This run uses the IHP SG13G2 PDK with a modified .lib file. The gates' delay, capacitance and power values were changed, so the results differ from those of the original IHP SG13G2. The other PDK files (.lef, .gds, wire RC) are unchanged.

**src/rtl/tx_scheduler.sv**
```systemverilog
// tx_scheduler: round-robin arbiter that holds the winner's code on tx_data for FRAME_LEN cycles, then idles GAP_LEN cycles.
// Optional macro TX_SCHED_PRIO_EN gives requester 0 fixed priority over the round-robin search.
module tx_scheduler #(
    parameter int FRAME_LEN = 6,
    parameter int GAP_LEN   = 2
) (
    input  logic       clk4,
    input  logic       reset4,
    input  logic [3:0] req,
    input  logic [2:0] code0,
    input  logic [2:0] code1,
    input  logic [2:0] code2,
    input  logic [2:0] code3,
    output logic [2:0] tx_data,
    output logic [3:0] grant,
    output logic       busy,
    output logic       done,
    output logic       err
);
    typedef enum logic [1:0] {IDLE, SEND, GAP} state_t;
    localparam int CW = $clog2((FRAME_LEN > GAP_LEN ? FRAME_LEN : GAP_LEN) + 1);
    localparam logic [CW-1:0] F_LAST = CW'(FRAME_LEN - 1);
    localparam logic [CW-1:0] G_LAST = CW'(GAP_LEN - 1);
    state_t        r_state;
    logic [CW-1:0] r_cnt;
    logic [1:0]    r_ptr;
    logic [1:0]    w_win;
    logic [2:0]    w_code;
    logic          w_valid;
    // Descending scan so the smallest offset from ptr+1 overwrites last and wins.
    always_comb begin
        w_win = r_ptr;
        for (int i = 4; i >= 1; i--)
            if (req[r_ptr + 2'(i)]) w_win = r_ptr + 2'(i);
`ifdef TX_SCHED_PRIO_EN
        if (req[0]) w_win = 2'd0;
`else
`endif
        w_code  = w_win == 2'd0 ? code0 : w_win == 2'd1 ? code1 : w_win == 2'd2 ? code2 : code3;
        w_valid = w_code != 3'b000 && w_code != 3'b111;
    end
    always_ff @(posedge clk4) begin
        if (reset4) begin
            r_state <= IDLE;
            r_cnt   <= '0;
            r_ptr   <= 2'd3;
            tx_data <= 3'b000;
            grant   <= 4'b0000;
            busy    <= 1'b0;
            done    <= 1'b0;
            err     <= 1'b0;
        end else begin
            done <= 1'b0;
            err  <= 1'b0;
            case (r_state)
                IDLE: if (|req) begin
                    r_ptr <= w_win;
                    if (w_valid) begin
                        r_state <= SEND;
                        grant   <= 4'b0001 << w_win;
                        tx_data <= w_code;
                        busy    <= 1'b1;
                        r_cnt   <= '0;
                    end else begin
                        err <= 1'b1;
                    end
                end
                SEND: if (r_cnt == F_LAST) begin
                    r_state <= GAP;
                    tx_data <= 3'b000;
                    grant   <= 4'b0000;
                    done    <= 1'b1;
                    r_cnt   <= '0;
                end else begin
                    r_cnt <= r_cnt + 1'b1;
                end
                GAP: if (r_cnt == G_LAST) begin
                    r_state <= IDLE;
                    busy    <= 1'b0;
                    r_cnt   <= '0;
                end else begin
                    r_cnt <= r_cnt + 1'b1;
                end
                default: r_state <= IDLE;
            endcase
        end
    end
endmodule

```
**config.mk**
```make
export PLATFORM = ihp-sg13g2
export DESIGN_NAME = tx_scheduler
export DESIGN_NICKNAME = d
export VERILOG_FILES = /design/src/rtl/tx_scheduler.sv
export SDC_FILE = /design/constraint.sdc
export NUM_CORES = 1
export LEC_CHECK = 0
export ABC_AREA = 0
export BUFFER_PORTS_ARGS = -buffer_cell sg13g2_buf_2
export CAP_MARGIN = 0
export CORE_AREA = 20 20 98 101
export CTS_CLUSTER_SIZE = 4
export DETAILED_ROUTE_END_ITERATION = 16
export DIE_AREA = 0 0 118 121
export GPL_TIMING_DRIVEN = 0
export LIB_FILES = /design/modified/sg13g2_stdcell_typ_1p20V_25C.lib
export PLACE_DENSITY = 0.53
export SYNTH_ARGS = -nofsm -noshare
export SYNTH_HDL_FRONTEND = slang
export SYNTH_SLANG_ARGS = --single-unit
```
**constraint.sdc**
```tcl
create_clock -name clk4 -period 3.2 [get_ports clk4]
set_input_delay 0.16 -clock clk4 [delete_from_list [all_inputs] [get_ports clk4]]
set_output_delay 0.16 -clock clk4 [all_outputs]
set_load 0.03 [all_outputs]
```
**ihp-sg13g2_excerpts/config.mk**
```make
# Excerpt of ihp-sg13g2/config.mk
# The design's config.mk overrides what is set with ?=.
export DONT_USE_CELLS += \
sg13g2_lgcp_1 \
sg13g2_sighold \
sg13g2_slgcp_1 \
sg13g2_dfrbp_2
export IO_PLACER_V ?= Metal2
export IO_PLACER_H ?= Metal3
export CORE_MARGIN ?= 17.5
export PLACE_DENSITY ?= 0.65
export MIN_ROUTING_LAYER    ?= Metal2
export MAX_ROUTING_LAYER    ?= Metal5
```
**ihp-sg13g2_excerpts/tech.lef**
```lef
# Excerpt of ihp-sg13g2/lef/sg13g2_tech.lef
LAYER Metal2
  TYPE ROUTING ;
  DIRECTION VERTICAL ;
  PITCH 0.48 ;
  WIDTH 0.20 ;
END Metal2
LAYER Metal3
  TYPE ROUTING ;
  DIRECTION HORIZONTAL ;
  PITCH 0.42 ;
  WIDTH 0.20 ;
END Metal3
LAYER Metal4
  TYPE ROUTING ;
  DIRECTION VERTICAL ;
  PITCH 0.48 ;
  WIDTH 0.20 ;
END Metal4
LAYER Metal5
  TYPE ROUTING ;
  DIRECTION HORIZONTAL ;
  PITCH 0.42 ;
  WIDTH 0.20 ;
END Metal5
# Excerpt of ihp-sg13g2/lef/sg13g2_stdcell.lef
SITE CoreSite
  CLASS CORE ;
  SIZE 0.48 BY 3.78 ;
END CoreSite
```
**ihp-sg13g2_excerpts/setRC.tcl**
```tcl
# Excerpt of ihp-sg13g2/setRC.tcl
# kohm/um and pF/um, for estimates until the routed wires are extracted.
set_layer_rc -layer Metal2 -resistance 2.53519E-03 -capacitance 1.69121E-04
set_layer_rc -layer Metal3 -resistance 1.54329E-03 -capacitance 1.82832E-04
set_layer_rc -layer Metal4 -resistance 6.31424E-04 -capacitance 1.66454E-04
set_layer_rc -layer Metal5 -resistance 6.84051E-04 -capacitance 8.57431E-05
set_wire_rc -signal -resistance 2.07259E-03 -capacitance 1.73072E-04
set_wire_rc -clock -resistance 2.48603E-03 -capacitance 1.44812E-04
```
**ihp-sg13g2_excerpts/modified/cells.lib**
```liberty
/* modified .lib: these are not the original PDK's values */
/* An excerpt, not the whole library; the values are the modified ones that the flow read. Cells:
   for some kinds of gate, the type with the most total area after synthesis (run 1). Some cells of
   the worst setup path after synthesis (run 1) are included. Some of that path's arcs have their
   delay table, with only the index points near the path's slews and loads. Where several tables fit
   an arc's edges, the slowest sets its delay; tables that set no delay on this path are left out.
   Further tables are examples, with their first few index points only. Everything else is left out.
   */
/* /design/modified/sg13g2_stdcell_typ_1p20V_25C.lib (modified) */
library (sg13g2_stdcell_typ_1p20V_25C) {
  delay_model : table_lookup;
  capacitive_load_unit (1,pf);
  leakage_power_unit : "1pW";
  time_unit : "1ns";
  voltage_unit : "1V";
  input_threshold_pct_fall : 50;
  input_threshold_pct_rise : 50;
  nom_voltage : 1.2;
  output_threshold_pct_fall : 50;
  output_threshold_pct_rise : 50;
  slew_lower_threshold_pct_fall : 20;
  slew_lower_threshold_pct_rise : 20;
  slew_upper_threshold_pct_fall : 80;
  slew_upper_threshold_pct_rise : 80;
  power_lut_template (POWER_7x7ds1) {
    variable_1 : input_transition_time;
    variable_2 : total_output_net_capacitance;
  }
  lu_table_template (TIMING_DELAY_7x7ds1) {
    variable_1 : input_net_transition;
    variable_2 : total_output_net_capacitance;
  }
  power_lut_template (passive_POWER_7x1ds1) {
    variable_1 : input_transition_time;
  }
  cell (sg13g2_a21o_1) {
    area : 12.7008;
    pin (X) {
      direction : "output";
      function : "((A1*A2)+B1)";
      timing () {
        related_pin : "B1";
        timing_sense : positive_unate;
        timing_type : combinational;
        when : "(A1 * !A2)";
        cell_fall (TIMING_DELAY_7x7ds1) {
          index_1 ("0.0186, 0.0966, 0.174");
          index_2 ("0.001, 0.0234");
          values ( \
            "0.0838304, 0.14392", \
            "0.113972, 0.174408", \
            "0.135927, 0.197776" \
          );
        }
      }
    }
    pin (A1) {
      direction : "input";
      capacitance : 0.00307087;
    }
    pin (A2) {
      direction : "input";
      capacitance : 0.00317229;
    }
    pin (B1) {
      direction : "input";
      capacitance : 0.00297374;
    }
  }
  cell (sg13g2_a21oi_1) {
    area : 9.072;
    cell_leakage_power : 124.78;
    pin (Y) {
      direction : "output";
      function : "!((A1*A2)+B1)";
    }
    pin (A1) {
      direction : "input";
      capacitance : 0.00340573;
    }
    pin (A2) {
      direction : "input";
      capacitance : 0.00344592;
    }
    pin (B1) {
      direction : "input";
      capacitance : 0.00325247;
    }
  }
  cell (sg13g2_and3_1) {
    area : 12.7008;
    cell_leakage_power : 215.593;
    pin (X) {
      direction : "output";
      function : "(A*B*C)";
      timing () {
        related_pin : "A";
        timing_sense : positive_unate;
        timing_type : combinational;
        cell_rise (TIMING_DELAY_7x7ds1) {
          index_1 ("0.0186, 0.0966, 0.174");
          index_2 ("0.001, 0.0234, 0.039");
          values ( \
            "0.0782133, 0.143992, 0.18224", \
            "0.105879, 0.172102, 0.2106", \
            "0.126019, 0.193577, 0.232094" \
          );
        }
      }
    }
    pin (A) {
      direction : "input";
      capacitance : 0.00294144;
    }
    pin (B) {
      direction : "input";
      capacitance : 0.00291672;
    }
    pin (C) {
      direction : "input";
      capacitance : 0.00292608;
    }
  }
  cell (sg13g2_buf_8) {
    area : 23.5872;
    cell_leakage_power : 748.105;
    pin (X) {
      direction : "output";
      function : "A";
      timing () {
        related_pin : "A";
        timing_sense : positive_unate;
        timing_type : combinational;
        cell_rise (TIMING_DELAY_7x7ds1) {
          index_1 ("0.0186, 0.0966, 0.174");
          index_2 ("0.001, 0.1872");
          values ( \
            "0.0525182, 0.120988", \
            "0.0880578, 0.157633", \
            "0.111179, 0.182601" \
          );
        }
      }
    }
    pin (A) {
      direction : "input";
      capacitance : 0.00650999;
    }
  }
  cell (sg13g2_dfrbpq_1) {
    area : 48.9888;
    cell_leakage_power : 439.044;
    pin (Q) {
      direction : "output";
      function : "IQ";
      timing () {
        related_pin : "CLK";
        timing_sense : non_unate;
        timing_type : rising_edge;
        cell_fall (TIMING_DELAY_7x7ds1) {
          index_1 ("0.0186, 0.0966");
          index_2 ("0.001, 0.0234");
          values ( \
            "0.0987424, 0.133836", \
            "0.122812, 0.157986" \
          );
        }
      }
    }
    pin (CLK) {
      direction : "input";
      capacitance : 0.00249271;
      internal_power () {
        rise_power (passive_POWER_7x1ds1) {
          index_1 ("0.0186, 0.0966, 0.174");
          values ( \
            "0.00905838, 0.00874161, 0.00876326" \
          );
        }
      }
    }
    pin (D) {
      direction : "input";
      capacitance : 0.00127766;
    }
    pin (RESET_B) {
      direction : "input";
      capacitance : 0.00457799;
    }
    ff (IQ,IQN) {
      clear : "RESET_B'";
      clocked_on : "CLK";
      next_state : "D";
    }
  }
  cell (sg13g2_inv_1) {
    area : 5.4432;
    cell_leakage_power : 89.4645;
    pin (Y) {
      direction : "output";
      function : "!(A)";
      timing () {
        related_pin : "A";
        timing_sense : negative_unate;
        timing_type : combinational;
        cell_rise (TIMING_DELAY_7x7ds1) {
          index_1 ("0.0186, 0.0966");
          index_2 ("0.001, 0.0234, 0.039");
          values ( \
            "0.0152179, 0.0628237, 0.0948214", \
            "0.0294767, 0.0942605, 0.127533" \
          );
        }
      }
    }
    pin (A) {
      direction : "input";
      capacitance : 0.00272408;
    }
  }
  cell (sg13g2_mux2_1) {
    area : 18.144;
    pin (X) {
      direction : "output";
      function : "(!S*A0)+(S*A1)";
      timing () {
        related_pin : "S";
        timing_sense : negative_unate;
        timing_type : combinational;
        when : "(A0 * !A1)";
        cell_rise (TIMING_DELAY_7x7ds1) {
          index_1 ("0.0186, 0.0966");
          index_2 ("0.001, 0.0234");
          values ( \
            "0.109784, 0.175564", \
            "0.14142, 0.207299" \
          );
        }
      }
    }
    pin (A0) {
      direction : "input";
      capacitance : 0.00244688;
    }
    pin (A1) {
      direction : "input";
      capacitance : 0.00253846;
    }
    pin (S) {
      direction : "input";
      capacitance : 0.00444427;
    }
  }
  cell (sg13g2_mux4_1) {
    area : 38.1024;
    cell_leakage_power : 604.468;
    pin (X) {
      direction : "output";
      function : "(A0*(!S0*!S1))+(A1*(S0*!S1))+(A2*(!S0*S1))+(A3*(S0*S1))";
      internal_power () {
        related_pin : "S1";
        rise_power (POWER_7x7ds1) {
          index_1 ("0.0186, 0.0966, 0.174");
          index_2 ("0.001, 0.0234");
          values ( \
            "0.00922122, 0.00959223", \
            "0.00958504, 0.0100344", \
            "0.00992226, 0.0102621" \
          );
        }
      }
    }
    pin (A0) {
      direction : "input";
      capacitance : 0.00244851;
    }
    pin (A1) {
      direction : "input";
      capacitance : 0.00242857;
    }
    pin (A2) {
      direction : "input";
      capacitance : 0.00244732;
    }
    pin (A3) {
      direction : "input";
      capacitance : 0.00250167;
    }
    pin (S0) {
      direction : "input";
      capacitance : 0.00725893;
    }
    pin (S1) {
      direction : "input";
      capacitance : 0.00441588;
    }
  }
  cell (sg13g2_nand3_1) {
    area : 9.072;
    cell_leakage_power : 104.622;
    pin (Y) {
      direction : "output";
      function : "!(A*B*C)";
      timing () {
        related_pin : "A";
        timing_sense : negative_unate;
        timing_type : combinational;
        cell_rise (TIMING_DELAY_7x7ds1) {
          index_1 ("0.0186, 0.0966, 0.174");
          index_2 ("0.001, 0.0234, 0.039");
          values ( \
            "0.0212634, 0.0741914, 0.11008", \
            "0.0409142, 0.109865, 0.146908", \
            "0.0506653, 0.138214, 0.179525" \
          );
        }
      }
      internal_power () {
        related_pin : "C";
        rise_power (POWER_7x7ds1) {
          index_1 ("0.0186, 0.0966, 0.174");
          index_2 ("0.001, 0.0234");
          values ( \
            "0.00353912, 0.00355706", \
            "0.00321963, 0.0033965", \
            "0.00330975, 0.00331162" \
          );
        }
      }
    }
    pin (A) {
      direction : "input";
      capacitance : 0.002563;
    }
    pin (B) {
      direction : "input";
      capacitance : 0.00267845;
    }
    pin (C) {
      direction : "input";
      capacitance : 0.00265146;
    }
  }
  cell (sg13g2_nor2b_1) {
    area : 9.072;
    cell_leakage_power : 166.73;
    pin (Y) {
      direction : "output";
      function : "!(A+!B_N)";
    }
    pin (A) {
      direction : "input";
      capacitance : 0.00318659;
    }
    pin (B_N) {
      direction : "input";
      capacitance : 0.00246986;
    }
  }
  cell (sg13g2_nor3_2) {
    area : 16.3296;
    pin (Y) {
      direction : "output";
      function : "!(A+B+C)";
      timing () {
        related_pin : "B";
        timing_sense : negative_unate;
        timing_type : combinational;
        cell_fall (TIMING_DELAY_7x7ds1) {
          index_1 ("0.0966, 0.174, 0.3294");
          index_2 ("0.001, 0.0468");
          values ( \
            "0.0487715, 0.115836", \
            "0.0626489, 0.14876", \
            "0.0811378, 0.198507" \
          );
        }
      }
    }
    pin (A) {
      direction : "input";
      capacitance : 0.00627806;
    }
    pin (B) {
      direction : "input";
      capacitance : 0.00626946;
    }
    pin (C) {
      direction : "input";
      capacitance : 0.00607332;
    }
  }
  cell (sg13g2_o21ai_1) {
    area : 9.072;
    cell_leakage_power : 184.894;
    pin (Y) {
      direction : "output";
      function : "!((A1+A2)*B1)";
      timing () {
        related_pin : "A1";
        timing_sense : negative_unate;
        timing_type : combinational;
        cell_rise (TIMING_DELAY_7x7ds1) {
          index_1 ("0.0186, 0.0966, 0.174");
          index_2 ("0.001, 0.0234, 0.039");
          values ( \
            "0.0387681, 0.129704, 0.191971", \
            "0.055302, 0.148499, 0.21093", \
            "0.0660527, 0.164584, 0.227243" \
          );
        }
      }
    }
    pin (A1) {
      direction : "input";
      capacitance : 0.00360756;
    }
    pin (A2) {
      direction : "input";
      capacitance : 0.00357444;
    }
    pin (B1) {
      direction : "input";
      capacitance : 0.0034343;
    }
  }
  cell (sg13g2_or2_1) {
    area : 9.072;
    cell_leakage_power : 125.236;
    pin (X) {
      direction : "output";
      function : "(A+B)";
      timing () {
        related_pin : "A";
        timing_sense : positive_unate;
        timing_type : combinational;
        cell_rise (TIMING_DELAY_7x7ds1) {
          index_1 ("0.0186, 0.0966, 0.174");
          index_2 ("0.001, 0.0234, 0.039");
          values ( \
            "0.030438, 0.0660641, 0.089518", \
            "0.0505064, 0.0864151, 0.109898", \
            "0.0634484, 0.0998266, 0.123287" \
          );
        }
      }
    }
    pin (A) {
      direction : "input";
      capacitance : 0.00190094;
    }
    pin (B) {
      direction : "input";
      capacitance : 0.00176878;
    }
  }
  cell (sg13g2_tiehi) {
    area : 7.2576;
    cell_leakage_power : 54.5821;
    pin (L_HI) {
      direction : "output";
      function : "1";
    }
  }
}
```
# results with the modified .lib
# == Cells and area after synthesis (run 1), for the excerpt's cell types ==
# synth_cell_usage
cell,count,area_um2
dfrbpq_1,17,832.8
mux4_1,3,114.3
nand3_1,12,108.9
nor2b_1,12,108.9
o21ai_1,11,99.8
buf_8,3,70.8
a21oi_1,7,63.5
mux2_1,2,36.3
or2_1,4,36.3
inv_1,5,27.2
and3_1,2,25.4
nor3_2,1,16.3
a21o_1,1,12.7
tiehi,1,7.3
other types (16),56,537.0
total,137,2097.4

# == Cell delays on the worst setup path before layout (run 1) ==
# OpenSTA, ideal clock, no wires.
# synth_launch
kind,register -> register
launch_clk_at_ns,0.0000
# synth_arcs
cell,arc,edge_in_out,input_slew_ns,fanout,load_cap_pF,arc_delay_ns,t_out_ns
dfrbpq_1,CLK -> Q,rise -> fall,0.0000,5,0.0154,0.1156,0.1156
nor2b_1,B_N -> Y,fall -> fall,0.0357,1,0.0029,0.0652,0.1807
a21o_1,B1 -> X,fall -> fall,0.0220,1,0.0033,0.0914,0.2722
a221oi_1,A2 -> Y,fall -> rise,0.0265,1,0.0066,0.1598,0.4320
buf_8,A -> X,rise -> rise,0.1407,8,0.0413,0.1165,0.5485
mux4_1,S0 -> X,rise -> fall,0.0367,7,0.0212,0.2632,0.8116
nor4_2,B -> Y,fall -> rise,0.0894,6,0.0251,0.2529,1.0646
nor3_2,B -> Y,rise -> fall,0.2490,2,0.0088,0.0888,1.1534
mux2_1,S -> X,fall -> rise,0.0605,1,0.0013,0.1276,1.2809
# synth_capture
t_arrival_ns,1.2809
required_time_ns,3.1244
setup_slack_ns,1.8435

# results with the modified .lib
==> flow_summary_export.csv, run 1 <==
group,metric,value,unit
setup_path,setup.worst_path.end_class,"flip-flop",
timing,period_share,0.4761,
timing,post-route-min-period,1.523,ns
setup_path,timing.setup.critical_path_class,"flip-flop to flip-flop",
floorplanning,design.portCount,28,
timing,clock_skew,0.004141,ns
setup_path,rrSetupSlack,1.68,ns
pwr,seq_power_share,0.417,
min_path,worstHoldStart,"busy",
timing,fanout_violations,0,
setup_path,arrival,1.62,ns
placed_design,placement.io_buffers,26,
clock_tree,ctsHtreeMaxLevel,2,
global_route,overflow,0,
cells_and_area,syn2layout_area_growth,22.06,%
timing,setup_violations,0,
placed_design,post_dp_cell_area,0.002471,mm2
global_route,grt_max_degree,9,
pwr,cellPowerDensity,272.7,mW/mm2
synthesis,avgSynthCellArea,15.31,um2
setup_path,crit_path_max_fanout,8,
clock_tree,clock_tree_root_buffer_cell,"sg13g2_buf_4",
setup_path,critical_path.reg2reg.endpoint,"grant[1]",
floorplanning,core_region_area,0.005879,mm2
pwr,max_rail_drop_vdd,2.029,mV
synthesis,synth-main-ff-cell,"sg13g2_dfrbpq_1",
synthesis,synth.yosys.seq_area_share,0.3971,
setup_path,worst_setup_path_start_kind,"flip-flop",
setup_path,crit_path_start,"r_ptr[0]",
floorplanning,placement_rows,20,
cells_and_area,insertedDiodeCount,0,
detailed_routing,drc,0,
synthesis,number_of_library_cell_types_mapped_by_synthesis,30,
pwr,p_leak,205.3,nW
clock_tree,cts_post_setup_buffers_inserted,0,
global_route,antenna_found_initial,0,
global_route,gr-usage-all-layers,0.04488,
timing,maxSlewViolCount,0,
timing,maxSlewHeadroom,0.8703,
detailed_routing,routed_wirelength,4218,um
global_route,global_route.usage.metal2,0.1160,
synthesis,postSynthRegisterBits,17,
timing,timing.final.hold_violations,0,
setup_path,worst-r2r-cell-count,8,
floorplanning,tap_cells,0,
detailed_routing,drt-pass1-iter-count,4,
synthesis,cell_type_contributing_the_most_total_cell_area_after_synthesis,"sg13g2_dfrbpq_1",
clock_tree,cts_tree,"done",
placed_design,final_gp_congestion,0.5504,
timing,clock.fmax,0.6564,GHz
global_route,globalRoutemetal4Util,0,
synthesis,yosys-top-cells-area,"sg13g2_dfrbpq_1 (40%), sg13g2_mux4_1 (5.4%), sg13g2_nand3_1 (5.2%)",
floorplanning,die_h,121,um
synthesis,post_synth_instance_area,0.002097,mm2
timing,grt_setup_unrepaired,"no",
detailed_routing,post_drt_via_cell_ratio,5.674,
setup_path,reg2reg_from,"r_ptr[0]",
pwr,power.share.switching,0.2753,
cells_and_area,final_net_count,207,
detailed_routing,wl_per_cell,22.20,um
clock_tree,path_clk_slew,0.04,ns
min_path,worst_hold_path.num_cells,2,
timing,final.setup.tns,0,ns
cells_and_area,finalInstanceArea,0.002560,mm2
floorplanning,die_area,0.01428,mm2
clock_tree,clock_latency,0.17,ns
floorplanning,die_width,118,um
cells_and_area,post_route_cells_drive_above_1_share,0.2053,
synthesis,yosysMostFrequentCell,"sg13g2_dfrbpq_1",
pwr,clkPwrFrac,0.187,
min_path,worst_min_delay_path_class,"flip-flop to flip-flop",
clock_tree,tritoncts_buffer_count,5,
min_path,holdPathEnd,"busy",
clock_tree,ctsResizeCount,0,
detailed_routing,postRouteAntennaNets,0,
setup_path,critical_path_required,3.29,ns
synthesis,synth_top_cell_area_share,0.3971,
global_route,number_of_global_route_vias_before_repair,1129,
detailed_routing,dr_iter_0_viols,36,
floorplanning,initial_utilization,0.3568,
timing,tightestPinTransition,0.3252,ns
flow_run,max_cap_violations,0,
pwr,net-switching-power,0.1922,mW
synthesis,yosys_warnings,1,
synthesis,postSynthCellCount,137,
outcome,outcome,"completed",
global_route,metal3_usage,0.07005,
global_route,grt_pass1_wl,6962,um
pwr,cellInternalPower,0.5057,mW
global_route,grt_most_used_layer,"Metal2",
clock_tree,postCtsHoldBufs,0,
detailed_routing,route.vias.total,1078,
synthesis,post_synth_most_frequent_cells,"sg13g2_dfrbpq_1 (17), sg13g2_nand3_1 (12), sg13g2_nor2b_1 (12), sg13g2_o21ai_1 (11), sg13g2_nand2_1 (10)",
clock_tree,cts_buffer_depth,2,
pwr,comb_power_frac,0.396,
placed_design,dp_hpwl,3381,um
clock_tree,clkSinkCount,17,
==> sequential cells by signal, summed over array words and instances, names as in the netlist <==
signal,count
busy,1
done,1
err,1
grant,4
r_cnt,3
r_ptr,2
r_state,2
tx_data,3
==> cell families (layout without fill, tap and decap cells) <==
kind of cell	count (synthesis)	count (layout)	synth area share
AOI/OAI and AO/OA	23	23	0.1098
buffers and inverters	16	53	0.07440
DFF	17	17	0.3971
muxes	6	6	0.08132
other	1	17	0.003460
and+or+nand+nor	74	74	0.3339
==> cells in the final DEF, fill, tap and decap left out, drive strengths merged <==
cell / n
dfrbpq: 17
a22oi: 1
buf: 45
nor2: 9
mux2: 3
inv: 8
mux4: 3
a221oi: 3
and3: 2
nor2b: 12
and2: 1
or2: 4
nand2: 10
o21ai: 11
nor4: 4
a21oi: 7
nand4: 2
tiehi: 17
nor3: 7
or3: 2
a21o: 1
nand2b: 5
nand3b: 3
nand3: 12
and4: 1
==> stage by stage <==
step / power [mW] / cells / util / hold slack [ns] / setup WS, ns
4_1_cts: 0.7053 / 190 / 0.4355 / 0.2184 / 1.681
5_1_grt: 0.7392 / 190 / 0.4355 / 0.2270 / 1.600
3_3_place_gp: 0.5678 / 179 / 0.4167 / 0.2043 / 1.626
2_1_floorplan: 0.5038 / 153 / - / 0.1918 / 1.843
6_report: 0.6981 / 190 / 0.4355 / 0.2144 / 1.677
3_5_place_dp: 0.5716 / 182 / 0.4204 / 0.2116 / 1.624
==> area by class of cell <==
cell class	instances	area, um2
Clock inverter	3	16.33
Tie cell	17	123.4
Inverter	5	27.22
Clock buffer	5	72.58
Sequential cell	17	832.8
Fill cell	400	3319
Timing Repair Buffer	29	257.6
Buffer	11	128.8
Multi-Input combinational cell	103	1101
==> metal layers <==
metal	part of all wire	wire [um]	up-vias
Metal5	0	0	-
Metal2	0.55	2332	486
Metal4	0.0026	11	0
Metal3	0.44	1873	6
Metal1	-	-	586
==> worst max-delay path, stage by stage, from the launching register on <==
cell             delay [ns]
sg13g2_dfrbpq_1        0.13
sg13g2_nor2b_1         0.07
sg13g2_a21o_1          0.10
sg13g2_a221oi_1        0.17
sg13g2_buf_8           0.13
sg13g2_mux4_1          0.29
sg13g2_nor4_2          0.31
sg13g2_nor3_2          0.10
sg13g2_mux2_1          0.14
==> worst max-delay path by stage <==
stage	endpoint	slack [ns]
finish	grant[1]	1.68
global placement	grant[1]	1.63
CTS	grant[1]	1.68
floorplan	grant[1]	1.84
global route	grant[1]	1.60
detailed placement	grant[1]	1.62
==> power groups by stage <==
stage / Clock, mW / Combinational (mW) / Sequential [mW]
4_1_cts: 0.135 / 0.279 / 0.292
5_1_grt: 0.144 / 0.300 / 0.295
3_5_place_dp: 0 / 0.277 / 0.294
2_1_floorplan: 0 / 0.189 / 0.315
6_report: 0.130 / 0.276 / 0.291
3_3_place_gp: 0 / 0.275 / 0.293
No activity file was read; power rests on OpenSTA's default activity.
==> inputs of run 2 (changes only) <==
PLACE_DENSITY = 0.55   (was 0.53)
clock period = 1.25 ns   (was 3.2 ns; I/O delays follow)
# results with the modified .lib
==> run 2 against run 1 <==
Effect of this change:
- the flow now finishes with violations (setup timing)
- critical path depth rose by 1
- sequential cell count stayed put
- critical endpoint is now grant[2]
- global-route usage fell by 0.13 points
- clock power increased to 2.6 times the previous value
- register-to-register slack got worse by 1.7 ns
- non-clock buffer count up 13
- die area unchanged
- combinational power rose to 2.7 times the previous value
- sequential power increased to 2.6 times the previous value
- critical path type unchanged
- fmax is 17% higher
- total power grew to 2.6 times the previous value
==> flow_summary_export.csv, run 2 (synthesis gave the netlist of run 1 again) <==
group,metric,value,unit
outcome,outcome,"finished, violations left",
outcome,failing_checks,"setup timing",
floorplanning,die_width,118,um
cells_and_area,fillCellCount,376,
cells_and_area,most_flop_heavy_register,"grant",
placed_design,placement.io_buffers,26,
timing,clock_skew,0.002963,ns
timing,post-route-min-period,1.305,ns
cells_and_area,biggestRegsByFlops,"grant (4), r_cnt (3), tx_data (3)",
detailed_routing,route.vias.total,1093,
global_route,antenna_found_initial,0,
cells_and_area,largest_reg_flops,4,
floorplanning,core_region_area,0.005879,mm2
global_route,overflow,0,
pwr,clkPwrFrac,0.182,
timing,maxSlewHeadroom,0.8682,
cells_and_area,seqCellArea,834.6,um2
clock_tree,clock_latency,0.17,ns
cells_and_area,insertedDiodeCount,0,
global_route,grt_max_degree,9,
timing,hold_slack,0.1282,ns
detailed_routing,drt-pass1-iter-count,4,
timing,setup_violations,9,
detailed_routing,routed_wirelength,4335,um
floorplanning,initial_utilization,0.3568,
floorplanning,design.portCount,28,
detailed_routing,dr_iter_0_viols,57,
timing,period_share,1.044,
setup_path,worst_setup_path_start_kind,"flip-flop",
pwr,p_leak,204.0,nW
floorplanning,die_h,121,um
timing,fanout_violations,0,
floorplanning,tap_cells,0,
detailed_routing,wl_per_cell,21.35,um
cells_and_area,layout.cells.most_common_list,"sg13g2_buf_2 (32), sg13g2_buf_1 (20), sg13g2_tiehi (17)",
timing,grt_setup_unrepaired,"yes",
pwr,net-switching-power,0.5084,mW
global_route,grt_pass1_wl,6890,um
pwr,seq_power_share,0.407,
placed_design,dp_hpwl,3271,um
pwr,comb_power_frac,0.411,
setup_path,crit_path_max_fanout,4,
clock_tree,path_clk_slew,0.04,ns
timing,maxSlewViolCount,0,
timing,tightestPinTransition,0.3306,ns
setup_path,setup.worst_path.end_class,"flip-flop",
pwr,cellPowerDensity,696.6,mW/mm2
setup_path,critical_path_required,1.34,ns
placed_design,final_gp_congestion,0.5642,
clock_tree,clkSinkCount,17,
detailed_routing,post_drt_via_cell_ratio,5.384,
pwr,cellInternalPower,1.330,mW
timing,setup_ws,-0.05497,ns
cells_and_area,syn2layout_area_growth,25.86,%
setup_path,arrival,1.40,ns
min_path,worst_min_delay_path_class,"primary input to flip-flop",
detailed_routing,drc,0,
floorplanning,die_area,0.01428,mm2
detailed_routing,postRouteAntennaNets,0,
clock_tree,tritoncts_buffer_count,5,
clock_tree,clock_tree_root_buffer_cell,"sg13g2_buf_4",
timing,timing.final.hold_violations,0,
pwr,power.share.switching,0.2764,
setup_path,timing.setup.critical_path_class,"flip-flop to flip-flop",
clock_tree,ctsHtreeMaxLevel,2,
cells_and_area,post_route_cells_drive_above_1_share,0.2266,
clock_tree,cts_tree,"done",
timing,final.setup.tns,-0.2172,ns
timing,clock.fmax,0.7663,GHz
cells_and_area,area_of_the_multi_input_gates,0.001107,mm2
global_route,gr-usage-all-layers,0.04357,
floorplanning,placement_rows,20,
cells_and_area,mostFrequentLayoutCell,"sg13g2_buf_2",
flow_run,max_cap_violations,0,
cells_and_area,final_net_count,220,
clock_tree,cts_buffer_depth,2,
pwr,max_rail_drop_vdd,7.331,mV
global_route,number_of_global_route_vias_before_repair,1142,
run 2: cell types whose count changed in the layout (fill, tap and decap cells not counted):
| cell | before | now |
|---|---|---|
| sg13g2_and3_2 | 0 | 1 |
| sg13g2_and3_1 | 2 | 1 |
| sg13g2_a21oi_1 | 7 | 6 |
| sg13g2_buf_2 | 26 | 32 |
| sg13g2_dfrbpq_2 | 0 | 1 |
| sg13g2_dfrbpq_1 | 17 | 16 |
| sg13g2_buf_8 | 3 | 1 |
| sg13g2_buf_1 | 11 | 20 |
| sg13g2_a21oi_2 | 0 | 1 |
run 2: final cells by class:
type	count	share of cell area
repair buffers	45	0.1450
clock inverters	3	0.006186
multi-input cells	103	0.4192
flip-flops and latches	17	0.3162
tie cells	17	0.04674
inverters	5	0.01031
plain buffers	8	0.02887
clock buffers	5	0.02749
run 2: critical path, stage by stage (launching register included):
cell and delay (ns):
sg13g2_dfrbpq_2 0.12, sg13g2_nor2b_1 0.06, sg13g2_a21o_1 0.10, sg13g2_a221oi_1 0.15, sg13g2_buf_8 0.12, sg13g2_mux4_1 0.22, sg13g2_buf_1 0.07, sg13g2_and4_2 0.10
sg13g2_nor3_2 0.12, sg13g2_mux2_1 0.17
run 2: path summary, 6_finish.rpt:
kind,startpoint,endpoint,slack (ns),depth (start not counted)
min reg2reg,busy,busy,0.21,2
min,reset4,err,0.13,3
max,r_ptr[0],grant[2],-0.05,9
max reg2reg,r_ptr[0],grant[2],-0.05,9
run 2: stage by stage:
stage          cell area, um2    util  cells  power, mW  setup slack [ns]
2_1_floorplan            2215       -    153      1.291           -0.1018
3_3_place_gp             2451  0.4170    179      1.449           -0.2300
3_5_place_dp             2473  0.4207    182      1.463           -0.2519
4_1_cts                  2609  0.4438    200      1.831          -0.06106
5_1_grt                  2640  0.4491    203      1.944           -0.1445
6_report                 2640  0.4491    203      1.839          -0.05497
run 2: power groups by stage:
stage          clock [mW]  sequential (mW)  combinational [mW]
6_report            0.335            0.748               0.756
4_1_cts             0.348            0.749               0.734
2_1_floorplan           0            0.807               0.484
3_3_place_gp            0            0.750               0.699
3_5_place_dp            0            0.753               0.710
5_1_grt             0.369            0.758               0.817
run 2: per-layer routing:
| metal | global-route usage | wire length, um |
|---|---|---|
| Metal4 | 0 | 54 |
| Metal5 | 0 | 0 |
| Metal3 | 0.06805 | 1815 |
| Metal2 | 0.1126 | 2465 |
run 2: timing repair:
item                                    CTS  global route
gates resized for setup                   3             4
endpoints found under the setup margin   12            13
setup buffers                            13             3
hold buffers                              0             0
pin swaps                                 8             6
==> inputs of run 3 (changes only) <==
RECOVER_POWER = 100   (was unset)
# results with the modified .lib
==> run 3 against run 2 <==
Effect of this change:
- the run still ends with setup timing unresolved
- clock-buffer cell count stayed put
- design area decreased by 0.69%
- first-iteration DRC count decreased by 11%
- largest cell class unchanged
- sequential share of layout area up 0.22 points
- critical path type unchanged
- cell count stayed put
- global-route usage unchanged
==> flow_summary_export.csv, run 3 (synthesis gave the netlist of run 1 again) <==
group,metric,value,unit
outcome,outcome,"finished, violations left",
outcome,failing_checks,"setup timing",
detailed_routing,postRouteAntennaNets,0,
cells_and_area,post_route_cells_drive_above_1_share,0.1773,
global_route,grt_max_degree,9,
global_route,gr-usage-all-layers,0.04357,
floorplanning,die_h,121,um
timing,maxSlewViolCount,0,
pwr,power.share.switching,0.2789,
floorplanning,core_region_area,0.005879,mm2
setup_path,crit_path_max_fanout,4,
cells_and_area,layout.cells.most_common_list,"sg13g2_buf_1 (30), sg13g2_buf_2 (22), sg13g2_tiehi (17)",
timing,clock_skew,0.003003,ns
global_route,grt_pass1_wl,6890,um
cells_and_area,largest_reg_flops,4,
pwr,clkPwrFrac,0.184,
timing,timing.final.hold_violations,0,
cells_and_area,area_of_the_multi_input_gates,0.001107,mm2
cells_and_area,biggestRegsByFlops,"grant (4), r_cnt (3), tx_data (3)",
cells_and_area,fillCellCount,379,
pwr,p_leak,203.8,nW
setup_path,critical_path_required,1.34,ns
placed_design,post-place-ws,-0.2519,ns
min_path,holdPathEnd,"err",
floorplanning,tap_cells,0,
floorplanning,initial_utilization,0.3568,
detailed_routing,drt-pass1-iter-count,4,
detailed_routing,dr_iter_0_viols,51,
setup_path,arrival,1.40,ns
cells_and_area,insertedDiodeCount,0,
pwr,net-switching-power,0.5078,mW
clock_tree,path_clk_slew,0.04,ns
timing,tightestPinTransition,0.3306,ns
detailed_routing,wl_per_cell,21.36,um
timing,fanout_violations,0,
setup_path,worst-r2r-cell-count,9,
setup_path,timing.setup.critical_path_class,"flip-flop to flip-flop",
setup_path,rrSetupSlack,-0.05,ns
global_route,number_of_global_route_vias_before_repair,1142,
global_route,antenna_found_initial,0,
clock_tree,clock_tree_root_buffer_cell,"sg13g2_buf_4",
clock_tree,postCtsHoldBufs,0,
pwr,totalPowerFinal,1.820,mW
timing,maxSlewHeadroom,0.8682,
timing,setup_violations,9,
cells_and_area,most_flop_heavy_register,"grant",
cells_and_area,mostFrequentLayoutCell,"sg13g2_buf_1",
clock_tree,clkSinkCount,17,
pwr,max_rail_drop_vdd,7.277,mV
timing,period_share,1.044,
placed_design,placement.io_buffers,26,
cells_and_area,seqCellArea,834.6,um2
min_path,worst_min_delay_path_class,"primary input to flip-flop",
timing,clock.fmax,0.7664,GHz
floorplanning,die_area,0.01428,mm2
min_path,worst_hold_path.num_cells,3,
setup_path,worst_setup_path_start_kind,"flip-flop",
flow_run,max_cap_violations,0,
setup_path,setup.worst_path.end_class,"flip-flop",
cells_and_area,final_net_count,220,
floorplanning,placement_rows,20,
detailed_routing,route.vias.total,1093,
pwr,cellPowerDensity,694.4,mW/mm2
clock_tree,cts_tree,"done",
pwr,comb_power_frac,0.405,
floorplanning,die_width,118,um
floorplanning,design.portCount,28,
placed_design,final_gp_congestion,0.5642,
cells_and_area,syn2layout_area_growth,25.00,%
setup_path,critical_path.reg2reg.endpoint,"grant[2]",
timing,setup_ws,-0.05475,ns
timing,grt_setup_unrepaired,"yes",
detailed_routing,routed_wirelength,4336,um
setup_path,reg2reg_from,"r_ptr[0]",
pwr,seq_power_share,0.411,
clock_tree,cts_buffer_depth,2,
detailed_routing,drc,0,
clock_tree,tritoncts_buffer_count,5,
timing,post-route-min-period,1.305,ns
global_route,overflow,0,
placed_design,dp_hpwl,3271,um
pwr,cellInternalPower,1.312,mW
min_path,worstHoldStart,"reset4",
detailed_routing,post_drt_via_cell_ratio,5.384,
clock_tree,clock_latency,0.17,ns
clock_tree,ctsHtreeMaxLevel,2,
run 3: cell count changes in the layout (fill, tap and decap cells not counted):
cell,previous run,this run
sg13g2_buf_1,20,30
sg13g2_buf_2,32,22
run 3: worst max-delay path by stage:
stage          cells after the start    endpoint      from
2_1_floorplan                      8    grant[1]  r_ptr[0]
3_3_place_gp                       8    grant[1]  r_ptr[0]
3_5_place_dp                       8    grant[2]  r_ptr[0]
4_1_cts                            9        busy  r_ptr[0]
5_1_grt                           10  tx_data[2]  r_ptr[0]
6_report                           9    grant[2]  r_ptr[0]
run 3: area by class of cell:
cell class,instances,area share
clock inverter,3,0.006228
tie,17,0.04706
multi-input combinational,103,0.4221
clock buffer,5,0.02768
buffer,8,0.02907
timing repair buffer,45,0.1391
sequential,17,0.3183
inverter,5,0.01038
run 3: critical path, cell delays in order, from the launching register on:
cell	delay, ns
sg13g2_dfrbpq_2	0.12
sg13g2_nor2b_1	0.06
sg13g2_a21o_1	0.10
sg13g2_a221oi_1	0.15
sg13g2_buf_8	0.12
sg13g2_mux4_1	0.22
sg13g2_buf_1	0.07
sg13g2_and4_2	0.10
sg13g2_nor3_2	0.12
sg13g2_mux2_1	0.17
run 3: layer usage:
layer / share of wire / GRT usage / vias to the layer above / wire length [um]
Metal1: - / - / 614 / -
Metal2: 0.57 / 0.1126 / 458 / 2460
Metal3: 0.42 / 0.06805 / 21 / 1814
Metal4: 0.014 / 0 / 0 / 61
Metal5: 0 / 0 / - / 0
run 3: stage by stage:
stage	std cells	hold slack, ns	cell area, um2	utilization	TNS, ns
after CTS	200	0.1199	2609	0.4438	-0.4375
after global placement	179	0.2007	2451	0.4170	-0.9560
after global routing	203	0.1276	2622	0.4460	-1.494
after detailed placement	182	0.2095	2473	0.4207	-1.207
after floorplan	153	0.1918	2215	-	-0.2029
final	203	0.1282	2622	0.4460	-0.2174
run 3: power by group through the flow:
stage	Sequential, mW	Clock, mW	Combinational, mW
finish	0.748	0.335	0.738
global route	0.757	0.369	0.798
CTS	0.749	0.348	0.734
detailed placement	0.753	0	0.710
global placement	0.750	0	0.699
floorplan	0.807	0	0.484
run 3: repair_timing:
| action | in CTS | in global routing |
|---|---|---|
| gates cloned | 0 | 0 |
| pin swaps | 8 | 6 |
| endpoints found under the setup margin | 12 | 13 |
| setup buffers | 13 | 3 |
| gates resized for setup | 3 | 4 |
| hold endpoints to repair | 0 | 0 |
